## src/rtl/regfile.sv

```systemverilog
// 32-entry, two-read/one-write register file with a committed-write counter; entry 31 reads as zero.
// Define REGFILE_BYPASS_EN to forward same-cycle write data to the read ports.
module regfile #(
   parameter int unsigned DATA_W = 64,
   parameter int unsigned NREG   = 32
) (
   input  logic              clk,
   input  logic              reset,
   input  logic              wr_en,
   input  logic [4:0]        wr_reg,
   input  logic [DATA_W-1:0] wr_data,
   input  logic [4:0]        rd_reg1,
   input  logic [4:0]        rd_reg2,
   output logic [DATA_W-1:0] rd_data1,
   output logic [DATA_W-1:0] rd_data2,
   output logic [15:0]       wr_count
);

   localparam logic [4:0] ZERO_REG = 5'd31;

   // Entry 31 has no storage; only 0..NREG-2 are real registers.
   logic [DATA_W-1:0] regs_q [NREG-1];
   logic [NREG-2:0]   wr_sel;
   logic              wr_commit;
   logic [15:0]       wr_count_q, wr_count_d;

   always_comb begin
      wr_sel = '0;
      for (int unsigned i = 0; i < NREG-1; i++) begin
         wr_sel[i] = wr_en && (wr_reg == 5'(i));
      end
   end

   assign wr_commit  = |wr_sel;
   assign wr_count_d = wr_count_q + 16'd1;

   always_ff @(posedge clk) begin
      if (reset) begin
         for (int unsigned i = 0; i < NREG-1; i++) begin
            regs_q[i] <= '0;
         end
         wr_count_q <= '0;
      end else begin
         for (int unsigned i = 0; i < NREG-1; i++) begin
            if (wr_sel[i]) regs_q[i] <= wr_data;
         end
         if (wr_commit) wr_count_q <= wr_count_d;
      end
   end

   assign wr_count = wr_count_q;

   always_comb begin
      rd_data1 = '0;
      rd_data2 = '0;
      if (rd_reg1 != ZERO_REG) rd_data1 = regs_q[rd_reg1];
      if (rd_reg2 != ZERO_REG) rd_data2 = regs_q[rd_reg2];
`ifdef REGFILE_BYPASS_EN
      if (wr_en && !reset && (wr_reg == rd_reg1) && (rd_reg1 != ZERO_REG)) rd_data1 = wr_data;
      if (wr_en && !reset && (wr_reg == rd_reg2) && (rd_reg2 != ZERO_REG)) rd_data2 = wr_data;
`endif
   end

endmodule

```

## config.mk

```make
export PLATFORM = ihp-sg13g2
export DESIGN_NAME = regfile
export DESIGN_NICKNAME = d
export VERILOG_FILES = /design/src/rtl/regfile.sv
export SDC_FILE = /design/constraint.sdc
export NUM_CORES = 2
export LEC_CHECK = 0
export BUFFER_PORTS_ARGS = -buffer_cell sg13g2_buf_2
export CORE_ASPECT_RATIO = 1.5
export CORE_MARGIN = 20
export CORE_UTILIZATION = 31
export DETAILED_ROUTE_END_ITERATION = 12
export PLACE_DENSITY = 0.58
export SYNTH_ARGS = -nofsm -noshare
export SYNTH_HDL_FRONTEND = slang
export SYNTH_SLANG_ARGS = --single-unit
```

## constraint.sdc

```tcl
create_clock -name clk -period 1.6 [get_ports clk]
set_clock_uncertainty 0.15 [all_clocks]
set_input_delay 0.32 -clock clk [delete_from_list [all_inputs] [get_ports clk]]
set_output_delay 0.32 -clock clk [all_outputs]
set_load 0.03 [all_outputs]
```

==> results.cfg <==
[power]
p_sw_frac = 0.177
power_mw = 126
p_per_area_nw_per_um2 = 444
power.switching_mw = 22.4
ir_worst_vdd_mv = 16.4
power.leakage_nw = 28300
p_int_mw = 104
pwr-share-clk = 0.371
power.share.sequential = 0.542
combPwrFrac = 0.087

[floorplan]
dieArea_sq_um = 778000
die_height_microns = 1070
ios = 226
rows = 271
fp.dieW_microns = 727
taps = 0
core-area_sq_um = 703000
initial_core_util = 0.312

[final_layout]
final_nets = 16100
n_fill_cell = 42000
final_layout_size_suffix_gt1_frac = 0.215
area_growth_syn_to_layout_pct = 29.8
final_cells = 16000

[worst_setup_path]
cpLargestDelayFamily = buffers and inverters
crit_end = rd_data1[36]
cp-start-kind = input port
end_kind = output pin
ff2ff_path_depth = 6
r2r-end = wr_count[13]$_SDFFE_PP0P_
timing.critical_path.buf_inv = 8
cp_max_fo = 4
slowest_delay_ps = 480
r2r-start = wr_count[1]$_SDFFE_PP0P_
critPathSlowestCell = o21ai_1
crit_start = rd_reg1[2]
cp.depth = 11
crit_chain = buf_16 -> buf_16 -> buf_16 -> buf_16 -> buf_8 -> mux4_1 -> mux4_1 -> inv_2 -> o21ai_1 -> buf_8 -> buf_8
ff2ff_setup_slack_ps = 200
worstPathRequired_ps = 1130
path_class = input port to output pin
crit_top_cell = buf_16
critPathArrivalTime_ps = 1930

[sta]
final.period_utilization = 1.50
drv_fanout = 0
setup_slack_ps = -803
drv_slew = 0
finalCriticalPeriod_ps = 2400
finalHoldViolCount = 0
fmax_mhz = 416
rsz0062_at_grt = yes
setup_violations = 171
worst_slew_pin_slew_ps = 660
fin_setup_tns_ps = -68770
slew_headroom = 0.737

[yosys]
synthDistinctLibCells = 35
yosys.area.top_type = dfrbpq_1
synth_area_leaders = dfrbpq_1 (45%), mux4_1 (16%), nand2_1 (13%), a21oi_1 (7.5%), mux2_1 (3.2%)
yosys_warnings = 2
syn_area_sq_um = 219000
synth-main-ff-cell = dfrbpq_1
ys_seq_elements = 2000
ys_seq_area_frac = 0.446
synthCells = 11700
avgSynthCellArea_sq_um = 18.8
synth_top_cell_area_share = 0.446

[routing]
drt_wl_total_microns = 732000
wl_metal4_microns = 66600
first_iter_violations = 9843
vias = 109000
wire_per_inst_microns = 45.8
wl_metal2_microns = 366000
drcViolationCount = 0
avgViaCountPerCell = 6.80
drt_pass1_iterations = 5
ant_nets = 0
routed-wl-metal3_microns = 299000

[outcome]
outcome = finished, violations left
violations = negative setup slack

[place]
portBuffers = 225
gp_congestion = 0.504
dp_hpwl_microns = 579000
place_inst = 15400

[hold_path]
hp-start = regs_q[1][43]$_SDFFCE_PN0P_
hp-class = flop to flop

[global_routing]
grt_pass1_wl_microns = 987000
grt_pass1_vias = 101000
antenna_found_initial = 35
grt_max_degree = 9
track_usage = 0.116
grt_remaining_overflow = 0

[clock_tree]
htree_levels = 6
cts_tree = built
clk_latency_ps = 460
cts.root.buffer_cell = buf_16
clk_pin_slew_ps = 20
numCtsBuffers = 324
clkSinkCount = 2000
clockBufferDepth = 4

[run]
maxCapViolations = 0
[routing by layer]
metal,up-vias,track usage,part of all wire
Metal1,50000,-,-
Metal3,5730,0.171,0.41
Metal2,53000,0.292,0.50
Metal5,-,0.0000518,0.0011
Metal4,100,0.0135,0.091
[placed cells by master, fill, tap and decap left out, types with 86 or more instances in the layout]
cell type / count
tiehi: 2000
nor2_1: 86
a22oi_1: 263
a21oi_2: 217
buf_16: 696
buf_1: 1188
buf_8: 753
dfrbpq_2: 409
nand2_1: 3871
buf_4: 359
buf_2: 621
mux4_1: 941
a21oi_1: 1804
nand2_2: 274
o21ai_1: 161
mux2_1: 365
dfrbpq_1: 1591
[cell families (layout without fill, tap and decap cells)]
family / Yosys count / in the layout / synth area share
compound gates: 2506 / 2506 / 0.112
flops: 2000 / 2000 / 0.446
mux: 1325 / 1325 / 0.195
buf+inv: 1430 / 3743 / 0.0941
other cells: 1 / 2002 / 0.0000331
xor+xnor: 16 / 16 / 0.00106
simple gates: 4401 / 4401 / 0.151
[state kept, by name (all words and copies together), names as in the netlist]
name	count
regs_q	1984
wr_count	16
[worst reg2reg max path: cells and delay by family, from the launching register on]
kind                      cells  stage delay, ps
DFF                           1             200
xor gates and xnor gates      1             130
buffers and inverters         1             200
and+or+nand+nor               4             620
[synth_stat cells (17+ instances only)]
master and number:
nor2_1 95, nand2_2 218, a221oi_1 48, dfrbpq_1 2000, o21ai_1 161, buf_8 293, buf_1 506, a21oi_1 1821
mux4_1 941, inv_1 55, buf_4 291, a21oi_2 200, mux2_1 384, and2_1 30, buf_2 200, or2_1 17
nor2_2 24, nand2_1 3927, a22oi_1 263, nand2b_1 20, buf_16 82, nor2b_1 21
[worst min path at each step]
stage	to	depth (start not counted)	slack, ps
floorplan	regs_q[7][21]$_SDFFCE_PN0P_	2	140
global placement	regs_q[24][55]$_DFFE_PP_	2	140
detailed placement	regs_q[24][55]$_DFFE_PP_	2	150
CTS	regs_q[22][24]$_DFFE_PP_	7	10
global route	regs_q[14][37]$_SDFFCE_PN0P_	4	0.3
finish	regs_q[1][43]$_SDFFCE_PN0P_	2	150
[per-stage QoR]
| stage | hold slack (ps) | setup WS [ps] | utilization | area [sq um] |
|---|---|---|---|---|
| detailed placement | 148 | -1350 | 0.371 | 261000 |
| CTS | 11.5 | -1160 | 0.402 | 283000 |
| finish | 153 | -803 | 0.405 | 285000 |
| global route | 0.276 | -1270 | 0.405 | 285000 |
| global placement | 142 | -1360 | 0.370 | 261000 |
| floorplan | 136 | -111 | - | 237000 |
[layout make-up]
class	instances	area, sq um	share of cell area
Tie cell	2000	14500	0.0510
Sequential cell	2000	98700	0.347
Clock buffer	329	14900	0.0524
Antenna cell	2	10.9	0.0000382
Multi-Input combinational cell	8248	101000	0.356
Clock inverter	2	21.8	0.0000765
Inverter	58	390	0.00137
Timing Repair Buffer	3354	55000	0.193
[timing repair]
item                       in CTS  in global routing
hold endpoints to repair     1413                  1
hold buffers                   65                  1
gates resized for setup       803                325
setup buffers                 133                 81
setup endpoints to repair     128                255
pin swaps                     194                175
[power by group through the flow]
stage / registers, mW / logic (mW) / clock network [mW]
after floorplan: 68.9 / 6.46 / 0
after global placement: 68.9 / 10.1 / 0
after detailed placement: 68.9 / 10.1 / 0
after CTS: 68.4 / 10.8 / 46.5
after global routing: 68.4 / 11.6 / 48.4
final: 68.5 / 11.0 / 46.9
Power figures use the tool's default switching activity.
